File: config.mk
export PLATFORM = ihp-sg13g2
export DESIGN_NAME = matrix_inv_sequencer
export DESIGN_NICKNAME = d
export VERILOG_FILES = /design/src/rtl/matrix_inv_sequencer.sv
export SDC_FILE = /design/constraint.sdc
export NUM_CORES = 1
export LEC_CHECK = 0
export ABC_AREA = 1
export ABC_CLOCK_PERIOD_IN_PS = 1000
export BUFFER_PORTS_ARGS = -buffer_cell sg13g2_buf_2
export CAP_MARGIN = 5
export CORE_ASPECT_RATIO = 0.6
export CORE_MARGIN = 20
export CORE_UTILIZATION = 35
export CTS_CLUSTER_DIAMETER = 30
export DETAILED_ROUTE_END_ITERATION = 7
export PLACE_DENSITY_LB_ADDON = 0.08
export SLEW_MARGIN = 20
export SYNTH_ARGS = -nofsm -noshare
export SYNTH_HDL_FRONTEND = slang
export SYNTH_SLANG_ARGS = --single-unit
File: constraint.sdc
create_clock -name clk -period 1 [get_ports clk]
set_input_delay 0.05 -clock clk [delete_from_list [all_inputs] [get_ports clk]]
set_output_delay 0.05 -clock clk [all_outputs]
set_load 0.02 [all_outputs]
File: src/rtl/matrix_inv_sequencer.sv
// matrix_inv_sequencer: control FSM for an N x N Gauss-Jordan inversion datapath (load, NORM/ELIM per pivot, read-out).
// Define PIVOT_SWAP_EN to search lower rows for a nonzero pivot and issue SWAP instead of failing on a zero pivot.
module matrix_inv_sequencer #(
    parameter int N  = 5,
    parameter int AW = 5,
    parameter int IW = 3
) (
    input  logic          clk,
    input  logic          reset,
    input  logic          start,
    output logic          busy,
    output logic          done,
    output logic          err_singular,
    output logic          mem_rd,
    output logic [AW-1:0] mem_addr,
    output logic          dp_load,
    output logic [IW-1:0] dp_row,
    output logic [IW-1:0] dp_col,
    output logic [1:0]    dp_op,
    output logic [IW-1:0] dp_k,
    output logic [IW-1:0] dp_i,
    output logic          dp_valid,
    input  logic          dp_ready,
    output logic [IW-1:0] dp_probe_row,
    input  logic          dp_pivot_zero,
    output logic [AW-1:0] out_addr,
    output logic          out_valid,
    input  logic          out_ready
);
    localparam logic [3:0] S_IDLE    = 4'd0;
    localparam logic [3:0] S_LOAD    = 4'd1;
    localparam logic [3:0] S_CHECK   = 4'd2;
    localparam logic [3:0] S_NORM    = 4'd3;
    localparam logic [3:0] S_ELIM    = 4'd4;
    localparam logic [3:0] S_READOUT = 4'd5;
    localparam logic [3:0] S_DONE    = 4'd6;
    localparam logic [3:0] S_ERROR   = 4'd7;
`ifdef PIVOT_SWAP_EN
    localparam logic [3:0] S_SEARCH  = 4'd8;
    localparam logic [3:0] S_SWAP    = 4'd9;
`endif
    localparam logic [AW-1:0] LAST_A = AW'(N * N - 1);
    localparam logic [IW-1:0] LAST_I = IW'(N - 1);

    logic [3:0]    state;
    logic [AW-1:0] ld_cnt, o_cnt;
    logic [IW-1:0] ld_r, ld_c, k, i, last_i, nxt_i;
    logic          hs, is_swap;

    // Outputs decode from state so an async reset zeroes them immediately.
    always_comb begin
`ifdef PIVOT_SWAP_EN
        is_swap = state == S_SWAP;
        dp_probe_row = (state == S_CHECK) ? k : (state == S_SEARCH) ? i : '0;
`else
        is_swap = 1'b0;
        dp_probe_row = (state == S_CHECK) ? k : '0;
`endif
        busy = state != S_IDLE;
        done = state == S_DONE || state == S_ERROR;
        mem_rd = state == S_LOAD;
        mem_addr = mem_rd ? ld_cnt : '0;
        dp_valid = state == S_NORM || state == S_ELIM || is_swap;
        dp_op = (state == S_NORM) ? 2'd1 : (state == S_ELIM) ? 2'd2 : is_swap ? 2'd3 : 2'd0;
        dp_k = dp_valid ? k : '0;
        dp_i = (state == S_ELIM || is_swap) ? i : '0;
        out_valid = state == S_READOUT;
        out_addr = out_valid ? o_cnt : '0;
        hs = dp_valid & dp_ready;
        last_i = (k == LAST_I) ? LAST_I - 1'b1 : LAST_I;
        nxt_i = (IW'(i + 1'b1) == k) ? IW'(i + 2'd2) : IW'(i + 1'b1);
    end

    always_ff @(posedge clk or negedge reset) begin
        if (!reset) begin
            state <= S_IDLE;
            ld_cnt <= '0;
            ld_r <= '0;
            ld_c <= '0;
            k <= '0;
            i <= '0;
            o_cnt <= '0;
            err_singular <= 1'b0;
            dp_load <= 1'b0;
            dp_row <= '0;
            dp_col <= '0;
        end else begin
            dp_load <= mem_rd;
            dp_row <= mem_rd ? ld_r : '0;
            dp_col <= mem_rd ? ld_c : '0;
            case (state)
                S_IDLE: if (start) begin
                    state <= S_LOAD;
                    err_singular <= 1'b0;
                    ld_cnt <= '0;
                    ld_r <= '0;
                    ld_c <= '0;
                    k <= '0;
                    i <= '0;
                    o_cnt <= '0;
                end
                S_LOAD: if (ld_cnt == LAST_A) state <= S_CHECK;
                else begin
                    ld_cnt <= ld_cnt + 1'b1;
                    ld_c <= (ld_c == LAST_I) ? '0 : ld_c + 1'b1;
                    ld_r <= (ld_c == LAST_I) ? ld_r + 1'b1 : ld_r;
                end
`ifdef PIVOT_SWAP_EN
                S_CHECK: if (!dp_pivot_zero) state <= S_NORM;
                else if (k == LAST_I) state <= S_ERROR;
                else begin
                    state <= S_SEARCH;
                    i <= k + 1'b1;
                end
                S_SEARCH: if (!dp_pivot_zero) state <= S_SWAP;
                else if (i == LAST_I) state <= S_ERROR;
                else i <= i + 1'b1;
                S_SWAP: if (hs) state <= S_NORM;
`else
                S_CHECK: state <= dp_pivot_zero ? S_ERROR : S_NORM;
`endif
                S_NORM: if (hs) begin
                    state <= S_ELIM;
                    i <= (k == '0) ? IW'(1) : '0;
                end
                S_ELIM: if (hs) begin
                    if (i != last_i) i <= nxt_i;
                    else if (k == LAST_I) state <= S_READOUT;
                    else begin
                        k <= k + 1'b1;
                        state <= S_CHECK;
                    end
                end
                S_READOUT: if (out_ready) begin
                    if (o_cnt == LAST_A) state <= S_DONE;
                    else o_cnt <= o_cnt + 1'b1;
                end
                S_ERROR: begin
                    err_singular <= 1'b1;
                    state <= S_IDLE;
                end
                default: state <= S_IDLE;
            endcase
        end
    end
endmodule
==> impl_metrics.csv, run 1 <==
group,metric,value,unit
synthesis,synth_seq_area_share,48.01,%
worst_setup_path,ff2ff_path_depth,9,
timing,timing.max_slew.rel_slack,87.33,%
timing,post-route-worst-setup-slack,-0.1820,ns
floorplanning,well_tap_count,0,
global_routing,grt_first_pass_wirelength,13.33,mm
clock_tree,cts_hold_repair.buffers,0,
global_routing,grt_antenna_before_repair,0,
run,cap_violations,0,
layout,stdcell_area,5327,µm²
layout,total_area_of_multi_input_combinational_cells,1644,µm²
floorplanning,placeableCoreArea,9067,µm²
worst_setup_path,cp_max_fo,6,
timing,timing.final.max_slew_violations,0,
floorplanning,die_x,166.6,µm
worst_setup_path,timing.rr.start,"state[0]$_DFFE_PN0P_",
outcome,outcome,"finished, violations left",
floorplanning,placementRows,19,
global_routing,via_count_of_the_first_global_routing_pass,2258,
clock_tree,cts_tree,"done",
synthesis,dominantRegCellSynth,"dfrbpq_1",
drt,drt_iter0_markers,76,
drt,avgRoutedWirePerCell,20.39,µm
power_and_ir_drop,power.density_cell_area,1219,nW/µm²
clock_tree,cts.sinks,33,
worst_setup_path,worst_setup_path_start_kind,"flip-flop",
place,dpl-instance-area,4375,µm²
worst_setup_path,required,1.10,ns
place,hpwlAfterDp,6.150,mm
synthesis,register_bit_total_from_synthesis,33,
timing,max_clock_freq,846.0,MHz
place,portBuffers,39,
synthesis,syn_area_per_cell,13.63,µm²
floorplanning,die_area,19330,µm²
drt,routed_via_density,5.051,
clock_tree,worstSkewPairLatency,0.22,ns
timing,unrepaired_setup_endpoints_after_global_routing,"yes",
outcome,violations,"negative setup slack",
clock_tree,clock_tree.buffer_depth,2,
layout,layout_common_cells,"buf_1, buf_2, inv_1, dfrbpq_1, nand2_1",
synthesis,yosys_warnings,1,
synthesis,synthesized_instance_count,247,
floorplanning,die_h,116.0,µm
timing,finalHoldViolCount,0,
drt,remaining_drc_errors,0,
timing,fin_crit_sh,118.2,%
drt,detailroute.via_count,2076,
global_routing,grt_overflow,0,
floorplanning,start_util,37.14,%
global_routing,grt_use_metal4,0,%
layout,areaGrowthSynthToFinish,58.19,%
place,gp_routability_congestion,0.5062,
worst_setup_path,endpoint_kind,"flip-flop",
synthesis,synth.cell_area,3368,µm²
synthesis,post_synth_num_cell_types,25,
worst_setup_path,crit_type,"reg -> reg",
worst_setup_path,regToRegSetupSlack,-0.18,ns
worst_setup_path,arrival,1.28,ns
power_and_ir_drop,power_leakage,0.2704,µW
synthesis,syn_nets,253,
layout,nNetsFinal,412,
timing,fin_skew,0.004223,ns
clock_tree,cts-buffers-inserted,9,
layout,final_layout_size_suffix_gt1_share,36.50,%
timing,worstMarginPinSlew,0.3177,ns
clock_tree,worst_setup_hold_path_clk_slew,0.04,ns
floorplanning,top_level_ports,40,
min_path,timing.hold.worst.class,"in -> async",
global_routing,grt_busiest_layer,"Metal2",
place,pre_cts_slack,-0.1369,ns
layout,most_frequent_standard_cell_in_the_layout_excluding_fill_and_tap_cells,"buf_1",
global_routing,grt_use_metal3,11.34,%
global_routing,globalRouteTotalUtil,5.972,%
global_routing,maximum_number_of_pins_on_one_net_before_global_route_repair,9,
clock_tree,cts.htree.levels,3,
power_and_ir_drop,power.ir.vdd_worst,26.41,mV
drt,postRouteAntennaNets,0,
drt,finalWirelength,8.381,mm
timing,setup_violations,42,
worst_setup_path,reg2reg_to,"o_cnt[3]$_DFFE_PN0P_",
layout,layout_fillers,520,
layout,antenna_cells,0,
global_routing,gr-usage-metal2,12.63,%
timing,fin_crit,1.182,ns
layout,sequential_area,1628,µm²
timing,pins_over_their_fanout_limit,0,
clock_tree,clock-root-buffer,"buf_4",
drt,drt-pass1-iter-count,4,
-- sequential cells by signal, summed over array words and instances, names as in the netlist --
signal / count
o_cnt: 5
state: 3
ld_c: 3
k: 3
ld_r: 3
dp_row: 3
dp_col: 3
dp_load: 1
ld_cnt: 5
i: 3
err_singular: 1
-- what timing repair did --
item | CTS | global route
setup buffers | 51 | 8
endpoints found under the setup margin | 45 | 51
resized for setup | 57 | 38
pin swaps | 24 | 15
-- layer usage --
layer,up-vias,wire (µm)
Metal4,0,49
Metal1,1142,-
Metal2,921,4068
Metal5,-,0
Metal3,13,4263
-- critical path, cell delays in order (launching register included) --
cell and delay [ns]:
dfrbpq_2 0.21, buf_1 0.10, nand2_2 0.08, nor2_2 0.10, buf_8 0.10, nand2_2 0.05, a22oi_1 0.13, buf_2 0.14
nand2_2 0.06, a22oi_1 0.07
-- cells by family after synthesis --
group | share of synthesized area [%]
buffers and inverters | 8.244
AO/OA/AOI/OAI | 12.12
XOR/XNOR | 1.724
AND/OR/NAND/NOR | 29.90
flip-flops | 48.01
-- Yosys cell counts (3+ instances only) --
master    instances  area, µm²
nand2_1          38      275.8
inv_1            39      212.3
nand2_2           3      32.66
nor2b_1           3      27.22
nand2b_1          5      45.36
nor2_1           41      297.6
a21oi_1          16      145.2
a22oi_1           4      43.39
nand3_1          17      154.2
a21o_1            3      38.10
xnor2_1           3      43.55
o21ai_1          20      181.4
nor3_1            4      36.29
dfrbpq_1         33       1617
-- final cells by class --
| class | instances | share of cell area (%) |
|---|---|---|
| Timing Repair Buffer | 152 | 30.48 |
| Clock inverter | 7 | 0.7153 |
| Inverter | 41 | 4.939 |
| Clock buffer | 9 | 2.452 |
| Sequential cell | 33 | 30.55 |
| Multi-Input combinational cell | 169 | 30.86 |
-- power by group --
part	internal, µW	total (µW)	switching (µW)
combinational	1650	3320	1660
sequential	2330	2480	150
clock	351	700	349
-- stage by stage --
| stage | util [%] | std cells | power [µW] | TNS (ns) | hold WS [ns] |
|---|---|---|---|---|---|
| after floorplan | - | 247 | 3716 | -1.421 | 0.1470 |
| after global placement | 48.25 | 364 | 4801 | -1.418 | 0.2855 |
| after detailed placement | 48.25 | 364 | 4799 | -1.439 | 0.2885 |
| after CTS | 55.25 | 405 | 6078 | -2.505 | 0.06158 |
| after global routing | 58.76 | 411 | 6908 | -8.654 | 0.06338 |
| final | 58.76 | 411 | 6492 | -4.791 | 0.06356 |
-- worst max-delay path by stage --
stage / depth (start not counted) / to / slack (ns) / startpoint
floorplan: 10 / i[2]$_DFFE_PN0P_ / -0.14 / state[2]$_DFFE_PN0P_
global placement: 7 / k[0]$_DFFE_PN0P_ / -0.15 / state[0]$_DFFE_PN0P_
detailed placement: 10 / i[2]$_DFFE_PN0P_ / -0.14 / k[2]$_DFFE_PN0P_
CTS: 10 / i[0]$_DFFE_PN0P_ / -0.11 / k[2]$_DFFE_PN0P_
global route: 9 / i[1]$_DFFE_PN0P_ / -0.27 / state[0]$_DFFE_PN0P_
finish: 9 / o_cnt[3]$_DFFE_PN0P_ / -0.18 / state[0]$_DFFE_PN0P_
Power figures use the tool's default switching activity.
==> run 2, diff against run 1 <==
Settings changed: MAX_ROUTING_LAYER from default to Metal4.
==> impl_metrics.csv, run 2 (same netlist as run 1, synthesis figures left out) <==
group,metric,value,unit
outcome,outcome,"finished, violations left",
outcome,violations,"negative setup slack",
drt,routed_via_density,5.037,
place,gp_routability_congestion,0.6124,
worst_setup_path,crit_top_cell,"nand2_2",
layout,layout_common_cells,"buf_1, buf_2, inv_1, dfrbpq_1, nand2_1",
worst_setup_path,regToRegSetupSlack,-0.18,ns
timing,unrepaired_setup_endpoints_after_global_routing,"yes",
layout,postLayoutCoreUtil,58.46,%
clock_tree,worstSkewPairLatency,0.22,ns
timing,timing.final.max_slew_violations,0,
clock_tree,cts.sinks,33,
floorplanning,well_tap_count,0,
timing,finalHoldViolCount,0,
worst_setup_path,ff2ff_path_depth,9,
place,hpwlAfterDp,6.150,mm
timing,fin_skew,0.005384,ns
timing,finalHoldWorstSlack,0.06481,ns
place,portBuffers,39,
floorplanning,die_area,19330,µm²
floorplanning,start_util,37.14,%
worst_setup_path,cp_top_family,"buffers and inverters",
worst_setup_path,worst_setup_path_start_kind,"flip-flop",
power_and_ir_drop,power_leakage,0.2703,µW
layout,areaGrowthSynthToFinish,57.38,%
worst_setup_path,required,1.10,ns
timing,post-route-worst-setup-slack,-0.1816,ns
global_routing,grt_first_pass_wirelength,13.33,mm
timing,setup_violations,40,
worst_setup_path,cp_max_fo,6,
clock_tree,worst_setup_hold_path_clk_slew,0.04,ns
layout,nNetsFinal,411,
layout,final_layout_size_suffix_gt1_share,36.10,%
layout,largest_registers,"ld_cnt x5, o_cnt x5",
floorplanning,top_level_ports,40,
clock_tree,cts-buffers-inserted,9,
drt,drt_iter0_markers,67,
drt,routed-wl-metal4,36,µm
layout,antenna_cells,0,
place,placed_instance_count,364,
drt,remaining_drc_errors,0,
global_routing,grt_overflow,0,
global_routing,globalRouteTotalUtil,8.283,%
global_routing,via_count_of_the_first_global_routing_pass,2283,
floorplanning,die_x,166.6,µm
drt,postRouteAntennaNets,0,
worst_setup_path,max_stage_delay,0.21,ns
drt,detailroute.via_count,2065,
timing,fin_crit,1.182,ns
run,cap_violations,0,
min_path,timing.hold.worst.class,"in -> async",
global_routing,maximum_number_of_pins_on_one_net_before_global_route_repair,9,
drt,routed-wl-metal3,4.257,mm
layout,most_frequent_standard_cell_in_the_layout_excluding_fill_and_tap_cells,"buf_1",
clock_tree,clock-root-buffer,"buf_4",
place,pre_cts_slack,-0.1369,ns
worst_setup_path,timing.rr.start,"state[0]$_DFFE_PN0P_",
floorplanning,placeableCoreArea,9067,µm²
worst_setup_path,critical-path-slowest-cell,"dfrbpq_2",
clock_tree,clock_tree.buffer_depth,2,
clock_tree,cts_tree,"done",
drt,avgRoutedWirePerCell,20.44,µm
drt,drt-pass1-iter-count,4,
power_and_ir_drop,power.ir.vdd_worst,26.40,mV
worst_setup_path,crit_path_cell_trace,"buf_1 > nand2_2 > nor2_2 > buf_8 > nand2_2 > a22oi_1 > buf_2 > nand2_2 > a22oi_1",
timing,max_clock_freq,846.3,MHz
clock_tree,cts.htree.levels,3,
worst_setup_path,crit_type,"reg -> reg",
timing,fin_crit_sh,118.2,%
power_and_ir_drop,totalPowerFinal,6468,µW
worst_setup_path,arrival,1.28,ns
timing,pins_over_their_fanout_limit,0,
worst_setup_path,worst-path-buf-inv,3,
timing,timing.max_slew.rel_slack,87.96,%
floorplanning,die_h,116.0,µm
drt,finalWirelength,8.381,mm
global_routing,grt_antenna_before_repair,0,
layout,final_cell_count_no_fill,410,
floorplanning,placementRows,19,
worst_setup_path,endpoint_kind,"flip-flop",
worst_setup_path,reg2reg_to,"o_cnt[3]$_DFFE_PN0P_",
drt,metal2_length,4.087,mm
power_and_ir_drop,power.density_cell_area,1220,nW/µm²
timing,worstMarginPinSlew,0.3018,ns
[run 2: cell types whose count changed in the layout (fill, tap and decap cells not counted), sizes merged]
cell | before | now
buf | 161 | 160
[run 2: repair_timing]
item	CTS	global route
hold buffers	0	0
pin swaps	24	13
endpoints found under the setup margin	45	51
setup buffers	51	7
gates resized for setup	57	35
[run 2: through the flow]
stage	setup TNS, ns	area [µm²]
2_1_floorplan	-1.421	3404
3_3_place_gp	-1.418	4375
3_5_place_dp	-1.439	4375
4_1_cts	-2.505	5010
5_1_grt	-8.671	5300
6_report	-4.534	5300
[run 2: worst max-delay path by stage]
stage,startpoint,end,cells past startpoint
2_1_floorplan,state[2]$_DFFE_PN0P_,i[2]$_DFFE_PN0P_,10
6_report,state[0]$_DFFE_PN0P_,o_cnt[3]$_DFFE_PN0P_,9
3_3_place_gp,state[0]$_DFFE_PN0P_,k[0]$_DFFE_PN0P_,7
4_1_cts,k[2]$_DFFE_PN0P_,i[0]$_DFFE_PN0P_,10
5_1_grt,state[0]$_DFFE_PN0P_,i[1]$_DFFE_PN0P_,9
3_5_place_dp,k[2]$_DFFE_PN0P_,i[2]$_DFFE_PN0P_,10
[run 2: where the power goes]
group          internal, µW  switching, µW
registers              2320            147
logic                  1650           1650
clock network           351            347
[run 2: layer usage]
metal   track usage [%]  share of wire (%)
Metal4                0               0.43
Metal5                -                  0
Metal3            11.34                 51
Metal2            12.56                 49
[run 2: layout make-up]
class | count | area (µm²)
inverter | 41 | 263.1
sequential | 33 | 1626
fill | 525 | 3767
timing repair buffer | 151 | 1602
clock buffer | 9 | 130.6
multi-input combinational | 169 | 1640
clock inverter | 7 | 38.10
[run 2: worst register-to-register path, stage by stage, from the launching register on]
cell and delay [ns]:
dfrbpq_2 0.21, buf_1 0.09, nand2_2 0.08, nor2_2 0.10, buf_8 0.10, nand2_2 0.05
a22oi_1 0.13, buf_2 0.14, nand2_2 0.07, a22oi_1 0.08
